`config.mk`:
```
export PLATFORM = ihp-sg13g2
export DESIGN_NAME = cmac_accum_unit
export DESIGN_NICKNAME = d
export VERILOG_FILES = /design/src/rtl/cmac_accum_pkg.sv /design/src/rtl/cmac_add_tree.sv /design/src/rtl/cmac_accum_unit.sv
export SDC_FILE = /design/constraint.sdc
export NUM_CORES = 1
export LEC_CHECK = 0
export BUFFER_PORTS_ARGS = -buffer_cell sg13g2_buf_2
export CAP_MARGIN = 5
export CORE_UTILIZATION = 40
export CTS_CLUSTER_DIAMETER = 30
export CTS_CLUSTER_SIZE = 6
export DETAILED_ROUTE_END_ITERATION = 6
export SYNTH_ARGS = -nofsm -noshare
export SYNTH_HDL_FRONTEND = slang
export SYNTH_SLANG_ARGS = --single-unit
```
`constraint.sdc`:
```
create_clock -name nvdla_core_clk -period 10.3 [get_ports nvdla_core_clk]
set_input_delay 0.515 -clock nvdla_core_clk [delete_from_list [all_inputs] [get_ports nvdla_core_clk]]
set_output_delay 0.515 -clock nvdla_core_clk [all_outputs]
set_load 0.02 [all_outputs]
```
`src/rtl/cmac_accum_pkg.sv`:
```
// Shared types, widths and arithmetic helpers
// for the CMAC accumulation stage.
package cmac_accum_pkg;

  localparam int PROD_W = 16;

  typedef enum logic {
    IDLE  = 1'b0,
    ACCUM = 1'b1
  } acc_state_e;

  function automatic int tree_w(input int n);
    return PROD_W + $clog2(n);
  endfunction

  // Result is clamped to a signed w-bit range;
  // the caller keeps the low w bits.
  function automatic logic signed [63:0] sat_add(
    input  logic signed [63:0] a,
    input  logic signed [63:0] b,
    input  int                 w,
    output logic               clamp
  );
    logic signed [63:0] s;
    logic signed [63:0] mx;
    logic signed [63:0] mn;
    s     = a + b;
    mx    = (64'sd1 <<< (w - 1)) - 64'sd1;
    mn    = -(64'sd1 <<< (w - 1));
    clamp = 1'b0;
    if (s > mx) begin
      s     = mx;
      clamp = 1'b1;
    end else if (s < mn) begin
      s     = mn;
      clamp = 1'b1;
    end
    return s;
  endfunction

endpackage

```
`src/rtl/cmac_add_tree.sv`:
```
// Combinational masked adder tree:
// NUM_PROD signed products to one exact sum.
module cmac_add_tree
  import cmac_accum_pkg::*;
#(
  parameter int NUM_PROD = 8
) (
  input  logic [NUM_PROD*PROD_W-1:0]          in_data,
  input  logic [NUM_PROD-1:0]                 in_mask,
  output logic signed [tree_w(NUM_PROD)-1:0]  sum
);

  localparam int TW = tree_w(NUM_PROD);

  logic signed [PROD_W-1:0] p;

  always_comb begin
    sum = '0;
    p   = '0;
    for (int i = 0; i < NUM_PROD; i++) begin
      p = in_data[i*PROD_W +: PROD_W];
      if (in_mask[i]) begin
        sum = sum + TW'(p);
      end
    end
  end

endmodule

```
`src/rtl/cmac_accum_unit.sv`:
```
// Registered product reduction followed by a
// framed, saturating group accumulator.
module cmac_accum_unit
  import cmac_accum_pkg::*;
#(
  parameter int NUM_PROD = 8,
  parameter int ACC_W    = 22
) (
  input  logic                        nvdla_core_clk,
  input  logic                        nvdla_core_rstn,
  input  logic                        in_pvld,
  input  logic [NUM_PROD*PROD_W-1:0]  in_data,
  input  logic [NUM_PROD-1:0]         in_mask,
  input  logic                        in_first,
  input  logic                        in_last,
  output logic                        out_pvld,
  output logic signed [ACC_W-1:0]     out_data,
  output logic                        out_sat,
  output logic                        err_pulse
);

  localparam int TW = tree_w(NUM_PROD);

  logic signed [TW-1:0] tree_sum;

  logic                 s1_vld_q, s1_vld_d;
  logic                 s1_first_q, s1_first_d;
  logic                 s1_last_q, s1_last_d;
  logic signed [TW-1:0] s1_sum_q, s1_sum_d;

  acc_state_e             state_q, state_d;
  logic signed [ACC_W-1:0] acc_q, acc_d;
  logic                    sat_q, sat_d;
  logic                    out_pvld_q, out_pvld_d;
  logic signed [ACC_W-1:0] out_data_q, out_data_d;
  logic                    out_sat_q, out_sat_d;
  logic                    err_q, err_d;

  logic signed [ACC_W-1:0] sum_ext;
  logic                    beat_start;
  logic                    beat_orphan;
  logic                    beat_acc;

  cmac_add_tree #(
    .NUM_PROD (NUM_PROD)
  ) u_tree (
    .in_data (in_data),
    .in_mask (in_mask),
    .sum     (tree_sum)
  );

  always_comb begin
    s1_vld_d   = in_pvld;
    s1_first_d = in_pvld & in_first;
    s1_last_d  = in_pvld & in_last;
    s1_sum_d   = in_pvld ? tree_sum : s1_sum_q;
  end

  assign sum_ext     = ACC_W'(s1_sum_q);
  assign beat_start  = s1_vld_q & s1_first_q;
  assign beat_orphan = s1_vld_q & ~s1_first_q
                     & (state_q == IDLE);
  assign beat_acc    = s1_vld_q & ~s1_first_q
                     & (state_q == ACCUM);

  always_comb begin
    logic clamp;
    clamp      = 1'b0;
    state_d    = state_q;
    acc_d      = acc_q;
    sat_d      = sat_q;
    out_pvld_d = 1'b0;
    out_data_d = out_data_q;
    out_sat_d  = out_sat_q;
    err_d      = 1'b0;
    unique case (1'b1)
      beat_start: begin
        // A first while in ACCUM drops the partial group.
        err_d = (state_q == ACCUM);
        acc_d = sum_ext;
        sat_d = 1'b0;
        if (s1_last_q) begin
          state_d    = IDLE;
          out_pvld_d = 1'b1;
          out_data_d = sum_ext;
          out_sat_d  = 1'b0;
        end else begin
          state_d = ACCUM;
        end
      end
      beat_orphan: begin
        err_d = 1'b1;
      end
      beat_acc: begin
        acc_d = ACC_W'(sat_add(64'(acc_q), 64'(sum_ext),
                               ACC_W, clamp));
        sat_d = sat_q | clamp;
        if (s1_last_q) begin
          state_d    = IDLE;
          out_pvld_d = 1'b1;
          out_data_d = acc_d;
          out_sat_d  = sat_d;
        end
      end
      default: ;
    endcase
  end

  always_ff @(posedge nvdla_core_clk or negedge nvdla_core_rstn) begin
    if (!nvdla_core_rstn) begin
      s1_vld_q   <= 1'b0;
      s1_first_q <= 1'b0;
      s1_last_q  <= 1'b0;
      s1_sum_q   <= '0;
      state_q    <= IDLE;
      acc_q      <= '0;
      sat_q      <= 1'b0;
      out_pvld_q <= 1'b0;
      out_data_q <= '0;
      out_sat_q  <= 1'b0;
      err_q      <= 1'b0;
    end else begin
      s1_vld_q   <= s1_vld_d;
      s1_first_q <= s1_first_d;
      s1_last_q  <= s1_last_d;
      s1_sum_q   <= s1_sum_d;
      state_q    <= state_d;
      acc_q      <= acc_d;
      sat_q      <= sat_d;
      out_pvld_q <= out_pvld_d;
      out_data_q <= out_data_d;
      out_sat_q  <= out_sat_d;
      err_q      <= err_d;
    end
  end

  assign out_pvld  = out_pvld_q;
  assign out_data  = out_data_q;
  assign out_sat   = out_sat_q;
  assign err_pulse = err_q;

endmodule

```
==> metrics.cfg, run 1 <==
[grt]
grt_pass1_vias=16506
grt_pass1_wl_um=97300
grt_start_max_net_pins=17
overflow=0
antenna_found_initial=0
grt_util_all_layers_pct=8.25

[synthesis]
synth.distinct_cells=41
synth_nets=2711
synth_seq_cells=71
synth_area_mm2=0.0289
avgSynthCellArea_um2=11.2
yosys_warnings=1
yosysSeqAreaShare_pct=12.1
syn_inst=2570

[clocking]
clock_latency_ns=0.30
cts_hold_buf=0
cts_buffers=17
cts_tree=built
cts-resized-gates=0
clock_sinks=71
cts_root_buf=buf_8
clk_pin_slew_ns=0.03
cts.path.max_buffers=2
htreeDepth=4
post-cts-setup-buffers=0

[finish]
finalNetCount=2674
layout_common_cells=231 x nor2_1, 230 x nand2_1, 193 x o21ai_1
seq_area_mm2=0.00348
drive_gt1_share_pct=10.2
final_common_cell=nor2_1
finalCoreUtilization_pct=40.3
fill_cells=4645
multi_input_area_mm2=0.0212
syn_to_final_growth_pct=-0.849
diodes=0

[die]
coreArea_mm2=0.0710
initial_core_util_pct=40.7
fp.dieW_um=304
die_height_um=304
n_tap_cell=0
rows=70
dieArea_mm2=0.0922
ios=166

[placed_design]
place_hpwl_um=50400
io_buffers=165
place_congestion=0.532

[sta]
clock_skew_ns=0.0138
slew_headroom_pct=76.9
worstMarginPinSlew_ns=0.579
setup_viol=0
min_period_ns=7.61
final_hold_viol_count=0
fin_crit_sh_pct=73.9
max_freq_ghz=0.131
setup_tns_ns=0
report.final.slew_viol_count=0
drv_fanout=1
rsz0062_at_grt=no

[pwr]
finalPower_mw=2.81
p_leak_nw=2760
peakVddDrop_mv=4.20
power_density_mw_per_mm2=98.2

[setup_path]
startpoint_type=input pin
cpPeakStageDelay_ns=0.51
crit_start=in_data[18]
critPathMaxFanout=8
crit_family=compound AO/OA/AOI/OAI gates
crit_required_ns=10.49
path_buf_inv=5
cpMaxStageDelayCell=nor4_1
crit_path_end=s1_sum_q[16]
rr_startpoint=s1_sum_q[0]
reg2regPathDepth=35
cp_num_cells=38
crit_type=input pin to register
rrSetupSlack_ns=4.66
r2r_end=out_data[2]
cp_common_cell=a221oi_1
cp.arrival_ns=7.80
end_kind=register

[detailed_routing]
final_antenna_net_count=0
drc=0
drtIter0Drc=1218
vias=17498
wire_per_inst_um=23.7
first_pass_iters=5
wl_um=60100
viasPerCell=6.89

[hold_path]
hold_class=register to register

[outcome]
status=finished with violations
violations=fanout limit

[run]
cap_violations=0

stage by stage:
step | instances | instance area [um^2] | setup WS [ns] | hold WS (ns)
CTS | 2540 | 28600 | 2.82 | 0.287
detailed placement | 2514 | 27800 | 2.53 | 0.281
floorplan | 2570 | 28900 | 4.24 | 0.263
finish | 2540 | 28600 | 2.69 | 0.283
global route | 2540 | 28600 | 1.88 | 0.303
global placement | 2514 | 27800 | 2.83 | 0.271
report_power, final:
group          switching (mW)  internal, mW
registers              0.0652         0.546
clock network          0.0948         0.235
logic                    1.08         0.781
area by class of cell:
type                            count  share of cell area, %
Sequential cell                    71                   12.2
Multi-Input combinational cell   2030                   74.2
Clock buffer                       17                   2.62
Inverter                          115                   2.21
Timing Repair Buffer              298                   8.60
Clock inverter                      9                  0.171
cells in the mapped netlist:
cell type  count  area share (%)
xnor2_1       94             4.7
dfrbpq_1      71              12
xor2_1        35             1.8
buf_2         96             3.0
or4_1         22             1.1
or2_1         35             1.1
nand2_2       10            0.38
a21o_2         3            0.15
a21o_1        69             3.0
nor2_2         7            0.26
nand2_1      230             5.8
o21ai_1      193             6.1
nor3_2         4            0.23
a22oi_1       61             2.3
buf_16         1            0.16
and3_2         5            0.22
nand3_1      143             4.5
inv_1        111             2.1
nand3b_1      24             1.1
buf_1        181             4.6
nand2b_1      57             1.8
and4_1        34             1.7
nand4_1       81             3.1
nor4_1        42             1.6
and2_1        80             2.5
a21oi_2       17            0.85
a221oi_1      87             4.4
nor3_1        94             3.0
and2_2         1           0.038
inv_2          4            0.10
nor2_1       231             5.8
mux2_1        81             5.1
buf_4         57             2.9
nor2b_1       25            0.79
nor4_2        22             1.7
buf_8         19             1.6
a21oi_1      170             5.3
mux4_1         1            0.13
or3_1         25             1.1
and3_1        44             1.9
mux2_2         3            0.21
cells by family after synthesis:
logic type                share of synthesized area (%)
xor gates and xnor gates                           6.49
AOI/OAI and AO/OA                                  22.1
and+or+nand+nor                                    39.6
buffers and inverters                              14.3
DFF                                                12.1
muxes                                              5.43
worst min path at each step:
stage	cells after the start	end	start
2_1_floorplan	2	acc_q[11]	acc_q[11]
3_3_place_gp	2	acc_q[15]	acc_q[15]
3_5_place_dp	2	acc_q[15]	acc_q[15]
4_1_cts	2	acc_q[7]	acc_q[7]
5_1_grt	2	acc_q[15]	acc_q[15]
6_report	2	acc_q[13]	acc_q[13]
state kept, by name, indices dropped and copies added (netlist names):
register	flops
out_data	22
err_pulse	1
out_sat	1
s1_last_q	1
s1_sum_q	19
sat_q	1
s1_first_q	1
acc_q	22
out_pvld	1
state_q	1
s1_vld_q	1
worst min-delay path, cell delays in order, from the launching register on:
cell and delay [ns]:
dfrbpq_1 0.18, nand2_1 0.04, o21ai_1 0.04
metal layers:
metal | vias to the layer above | wire (um) | global-route usage, %
Metal4 | 0 | 3170 | 0.212
Metal5 | - | 0 | 0
Metal3 | 659 | 26200 | 12.8
Metal1 | 8973 | - | -
Metal2 | 7866 | 30700 | 20.8
No activity file was read; power rests on OpenSTA's default activity.
==> inputs of run 2 (changes only) <==
- ABC_AREA: unset -> 1
- clock period: 10.3 -> 6.8 ns (I/O delays scaled with it)
==> run 2 against run 1 <==
  * The run still ends with fanout limit unresolved
  * Global-route usage shrank 0.63 points
  * Combinational power shrank 26%
  * Design area shrank 21%
  * Count of clock-buffer cells in the layout is the same
  * Worst hold slack lost 0.088 ns
  * Clock skew shrank 0.0046 ns
  * Largest power group unchanged
  * Highest routed layer unchanged
  * Power shrank 2.8%
  * Routed wire length shrank 33%
  * Via count shrank 30%
  * Critical path depth grew 21
==> metrics.cfg, run 2 <==
[outcome]
status=finished with violations
violations=fanout limit

[clocking]
cts-resized-gates=0  ; unchanged
htreeDepth=4  ; unchanged
cts_tree=built
clock_latency_ns=0.30  ; about the same
cts_root_buf=buf_8
post-cts-setup-buffers=0  ; unchanged
cts_buffers=17  ; unchanged
cts.path.max_buffers=2  ; unchanged
clock_sinks=71  ; unchanged
cts_hold_buf=0  ; unchanged
clk_pin_slew_ns=0.03  ; about the same

[synthesis]
synth_nets=2173  ; -20%
synth_top_area_share_pct=18.4  ; +6.4 points
synthFlopType=dfrbpq_1
syn_inst=2032  ; -21%
avgSynthCellArea_um2=10.2  ; -9.5%
yosysMostFrequentCell=nand2_1
synth_seq_cells=71  ; unchanged
yosys_warnings=1  ; unchanged
synth_area_mm2=0.0207  ; -28%
synthTopCellsByCount=524 x nand2_1, 338 x nand3_1, 226 x inv_1
yosys.area.top_type=nand2_1
synthTopCellsByArea=nand2_1 18%, dfrbpq_1 17%, nand3_1 15%
yosysSeqAreaShare_pct=16.8  ; +4.8 points
synth.distinct_cells=34  ; -17%

[sta]
hold_ws_ns=0.196  ; -0.0877 ns
final_hold_viol_count=0  ; unchanged
min_period_ns=4.89
rsz0062_at_grt=no
clock_skew_ns=0.00917  ; -0.00463 ns
setup_viol=0  ; unchanged
worstMarginPinSlew_ns=0.248  ; -0.331 ns
report.final.slew_viol_count=0  ; unchanged
drv_fanout=1  ; unchanged
setup_tns_ns=0  ; unchanged
max_freq_ghz=0.205
fin_crit_sh_pct=71.9
slew_headroom_pct=90.1  ; +13 points

[die]
fp.dieW_um=262  ; -14%
rows=59  ; -16%
ios=166  ; unchanged
coreArea_mm2=0.0505  ; -29%
die_height_um=262  ; -14%
dieArea_mm2=0.0688  ; -25%
n_tap_cell=0  ; unchanged
initial_core_util_pct=40.9  ; +0.22 points

[setup_path]
r2r_end=acc_q[1]
reg2regPathDepth=37  ; +5.7%
cp_common_cell=nand2_2
crit_required_ns=6.98  ; -3.51 ns
cpMaxStageDelayCell=nand3_1
rrSetupSlack_ns=2.90  ; -1.76 ns
cpPeakStageDelay_ns=0.20  ; -0.31 ns
rr_startpoint=s1_sum_q[1]
critPathMaxFanout=8  ; unchanged
cp.arrival_ns=5.07  ; -2.73 ns
startpoint_type=input pin
crit_type=input pin to register
end_kind=register

[hold_path]
hold_path_depth=3  ; +1
hold-path-endpoint=s1_first_q
hold_class=input pin to register
hold_start=in_first

[placed_design]
place_area_mm2=0.0217  ; -22%
place_hpwl_um=35300  ; -30%
io_buffers=165  ; unchanged
place_congestion=0.524  ; -1.5%

[grt]
grt_start_max_net_pins=17  ; unchanged
antenna_found_initial=0  ; unchanged
grt_util_all_layers_pct=7.62  ; -0.63 points
grt_pass1_wl_um=66000  ; -32%
overflow=0  ; unchanged
grt_pass1_vias=12167  ; -26%

[finish]
final_common_cell=nand2_1
finalNetCount=2355  ; -12%
layout_common_cells=524 x nand2_1, 338 x nand3_1, 235 x inv_1
fin_area_mm2=0.0225  ; -21%
drive_gt1_share_pct=18.4  ; +8.3 points
diodes=0  ; unchanged
finalCoreUtilization_pct=44.6  ; +4.3 points
syn_to_final_growth_pct=9.14

[detailed_routing]
vias=12315  ; -30%
viasPerCell=5.54  ; -20%
final_antenna_net_count=0  ; unchanged
drc=0  ; unchanged
wire_per_inst_um=18.2  ; -23%
first_pass_iters=4  ; -1
drtIter0Drc=677  ; -44%
wl_um=40400  ; -33%

[run]
cap_violations=0  ; unchanged

[pwr]
power_density_mw_per_mm2=121  ; +23%
p_leak_nw=1840  ; -33%
peakVddDrop_mv=9.40  ; +120%
finalPower_mw=2.73  ; -2.8%

-- run 2: cell types whose count changed in the layout (fill, tap and decap cells not counted), moves of 59 or more --
cell / previous run / this run
nand4_1: 81 / 4
nor2_1: 231 / 119
a22oi_1: 61 / 2
mux2_1: 81 / 1
and2_1: 80 / 3
a221oi_1: 87 / 0
o21ai_1: 193 / 90
nand2_1: 230 / 524
nand3_1: 143 / 338
nor3_1: 94 / 11
inv_1: 120 / 235
nand2_2: 10 / 180
-- run 2: logic make-up (layout without fill, tap and decap cells) --
family / Yosys count / in the layout / share of synthesized area (%)
xor+xnor: 100 / 100 / 7.03
compound gates: 266 / 266 / 12.4
simple gates: 1275 / 1275 / 52.5
flops: 71 / 71 / 16.8
mux: 1 / 1 / 0.0878
buf+inv: 319 / 508 / 11.1
-- run 2: metal layers --
| metal | global-route usage [%] | routed length [um] |
|---|---|---|
| Metal2 | 18.9 | 21700 |
| Metal3 | 12.2 | 17700 |
| Metal4 | 0 | 1010 |
| Metal5 | 0 | 0 |
-- run 2: worst max-delay path: cells and delay by family --
family / cells / cell delay, ns
AOI/OAI and AO/OA: 1 / 0.11
xor gates and xnor gates: 2 / 0.25
buffers and inverters: 6 / 0.53
and+or+nand+nor: 50 / 3.82
-- run 2: layout make-up --
class / count / area (um^2)
timing repair buffer: 241 / 2050
clock buffer: 17 / 749
multi-input combinational: 1642 / 14900
fill: 3315 / 28000
clock inverter: 9 / 49.0
sequential: 71 / 3480
inverter: 241 / 1340
-- run 2: worst max path at each step --
stage	from	endpoint	slack (ns)	cells past startpoint
after floorplan	in_mask[0]	s1_sum_q[18]	2.47	63
after global placement	in_mask[0]	s1_sum_q[18]	1.87	56
after detailed placement	in_mask[0]	s1_sum_q[18]	1.64	59
after CTS	in_mask[0]	s1_sum_q[18]	1.95	59
after global routing	in_mask[0]	s1_sum_q[18]	1.27	57
final	in_mask[0]	s1_sum_q[18]	1.91	59
-- run 2: power breakdown --
group,switching [mW],internal [mW]
clock,0.146,0.356
sequential,0.0713,0.779
combinational,0.825,0.551
total,1.04,1.69
-- run 2: metrics by stage --
step,setup slack [ns],std cells
3_5_place_dp,1.64,2195
3_3_place_gp,1.87,2195
2_1_floorplan,2.47,2032
6_report,1.91,2221
4_1_cts,1.95,2221
5_1_grt,1.27,2221
==> inputs of run 3 (changes only) <==
- clock period: 6.8 -> 4.3 ns (I/O delays scaled with it)
==> run 3 against run 2 <==
  * The run ends with fanout limit, setup timing unresolved
  * Power is 73% higher
  * Routed wire length is 8.1% higher
  * Clock power is 57% higher
  * Worst setup slack worse by 2.1 ns
  * Highest routed layer unchanged
==> metrics.cfg, run 3 (synthesis gave the netlist of run 2 again) <==
[outcome]
status=finished with violations
violations=fanout limit, setup timing

[run]
cap_violations=0  ; unchanged

[placed_design]
dp_cells=2599  ; +18%
io_buffers=165  ; unchanged
place_hpwl_um=36800  ; +4.4%
place_congestion=0.525  ; about the same

[detailed_routing]
wl_um=43700  ; +8.1%
viasPerCell=5.14  ; -7.2%
vias=14007  ; +14%
drt-metal2-wl_um=23700  ; +8.9%
wl_metal3_um=18000  ; +2.2%
drtIter0Drc=653  ; -3.5%
wl_metal4_um=1990  ; +97%
first_pass_iters=5  ; +1
wire_per_inst_um=16.0  ; -12%
drc=0  ; unchanged
top_layer=Metal4
final_antenna_net_count=0  ; unchanged

[sta]
fin_crit_sh_pct=104
min_period_ns=4.48
drv_fanout=1  ; unchanged
clock_skew_ns=0.0123  ; +0.00312 ns
slew_headroom_pct=76.7  ; -13 points
rsz0062_at_grt=yes
hold_ws_ns=0.0647  ; -0.131 ns
worstMarginPinSlew_ns=0.583  ; +0.336 ns
setup_ws_ns=-0.184  ; -2.10 ns
max_freq_ghz=0.223
setup_viol=4  ; +4
report.final.slew_viol_count=0  ; unchanged
final_hold_viol_count=0  ; unchanged

[clocking]
clock_sinks=71  ; unchanged
htreeDepth=4  ; unchanged
cts.path.max_buffers=2  ; unchanged
clk_pin_slew_ns=0.03  ; about the same
cts_tree=built
cts_buffers=17  ; unchanged
cts_hold_buf=0  ; unchanged
clock_latency_ns=0.30  ; about the same
cts_root_buf=buf_8

[finish]
diodes=0  ; unchanged
drive_gt1_share_pct=18.3  ; -0.16 points
syn_to_final_growth_pct=28.7
stdcell_count=2723  ; +23%
layout_common_cells=562 x buf_1, 473 x nand2_1, 338 x nand3_1
final_common_cell=buf_1
finalNetCount=2857  ; +21%

[die]
rows=59  ; unchanged
n_tap_cell=0  ; unchanged
fp.dieW_um=262  ; unchanged
die_height_um=262  ; unchanged
initial_core_util_pct=40.9  ; unchanged
coreArea_mm2=0.0505  ; unchanged
dieArea_mm2=0.0688  ; unchanged
ios=166  ; unchanged

[grt]
grt_pass1_wl_um=72300  ; +9.5%
grt_pass1_vias=13632  ; +12%
antenna_found_initial=0  ; unchanged
grt_util_all_layers_pct=8.24  ; +0.62 points
overflow=0  ; unchanged
grt_start_max_net_pins=17  ; unchanged

[setup_path]
path_buf_inv=9  ; +3
end_kind=register
crit_type=input pin to register
cp_common_cell=nand2_2
cpMaxStageDelayCell=nand3_1
crit_family=simple AND/OR/NAND/NOR gates
startpoint_type=input pin
crit_required_ns=4.48  ; -2.50 ns
critPathMaxFanout=5  ; -3
rr_startpoint=s1_sum_q[1]
cp.arrival_ns=4.67  ; -0.40 ns
crit_start=in_data[16]
cpPeakStageDelay_ns=0.19  ; about the same

[hold_path]
hold_start=in_last
hold_class=input pin to register

[pwr]
power_density_mw_per_mm2=178  ; +47%
p_leak_nw=1620  ; -12%
peakVddDrop_mv=4.19  ; -55%

## run 3: cell types whose count changed in the layout (fill, tap and decap cells not counted)
cell     change
a21oi_1     -13
a21oi_2     +13
buf_1      +486
buf_16       +2
buf_2       +12
buf_4        +2
inv_1        -3
inv_2        +3
nand2_1     -51
nand2_2     +51
nor2_1       -4
nor2_2       +4
nor3_1       -1
nor3_2       +1
## run 3: power breakdown
group          switching (mW)  internal (mW)
clock                   0.228          0.562
sequential              0.113           1.23
combinational            1.44           1.14
total                    1.78           2.94
## run 3: final timing paths
check	to	slack [ns]	cells past startpoint
max in group asynchronous	acc_q[21]	3.21	5
min	s1_last_q	0.06	3
max reg2reg	acc_q[2]	0.54	36
min reg2reg	out_sat	0.30	2
max	s1_sum_q[18]	-0.18	64
min in group asynchronous	out_data[5]	0.14	1
## run 3: cell type report
cell class                      count  area, um^2
Multi-Input combinational cell   1642       15200
Timing Repair Buffer              743        5800
Fill cell                        3208       23900
Clock inverter                      9        49.0
Clock buffer                       17         749
Sequential cell                    71        3480
Inverter                          241        1350
## run 3: worst reg2reg max path, delay by kind of cell (launching register included)
| family | cells | stage delay [ns] |
|---|---|---|
| simple gates | 14 | 1.19 |
| xor+xnor | 1 | 0.16 |
| compound gates | 13 | 1.55 |
| buf+inv | 8 | 0.52 |
| flops | 1 | 0.22 |
## run 3: routing by layer
metal | vias up | GRT usage [%]
Metal5 | - | 0
Metal4 | 0 | 0.395
Metal3 | 244 | 12.4
Metal2 | 5859 | 21.0
Metal1 | 7904 | -
## run 3: per-stage QoR
step           utilization, %  TNS [ns]  worst slack, ns  cell area (um^2)  power (mW)
5_1_grt                  52.6     -3.55           -0.685             26600        5.12
3_5_place_dp             48.9     -1.98           -0.441             24700        3.77
3_3_place_gp             48.9    -0.750           -0.237             24700        3.69
2_1_floorplan               -         0           0.0917             20700        3.08
4_1_cts                  51.8   -0.0362          -0.0362             26200        4.66
6_report                 52.6    -0.472           -0.184             26600        4.72
## run 3: timing repair
item                                    CTS  global route
setup buffers                            70            34
hold endpoints to repair                  0             0
endpoints found under the setup margin    4            19
gates resized for setup                  41            45
pin swaps                                83            77
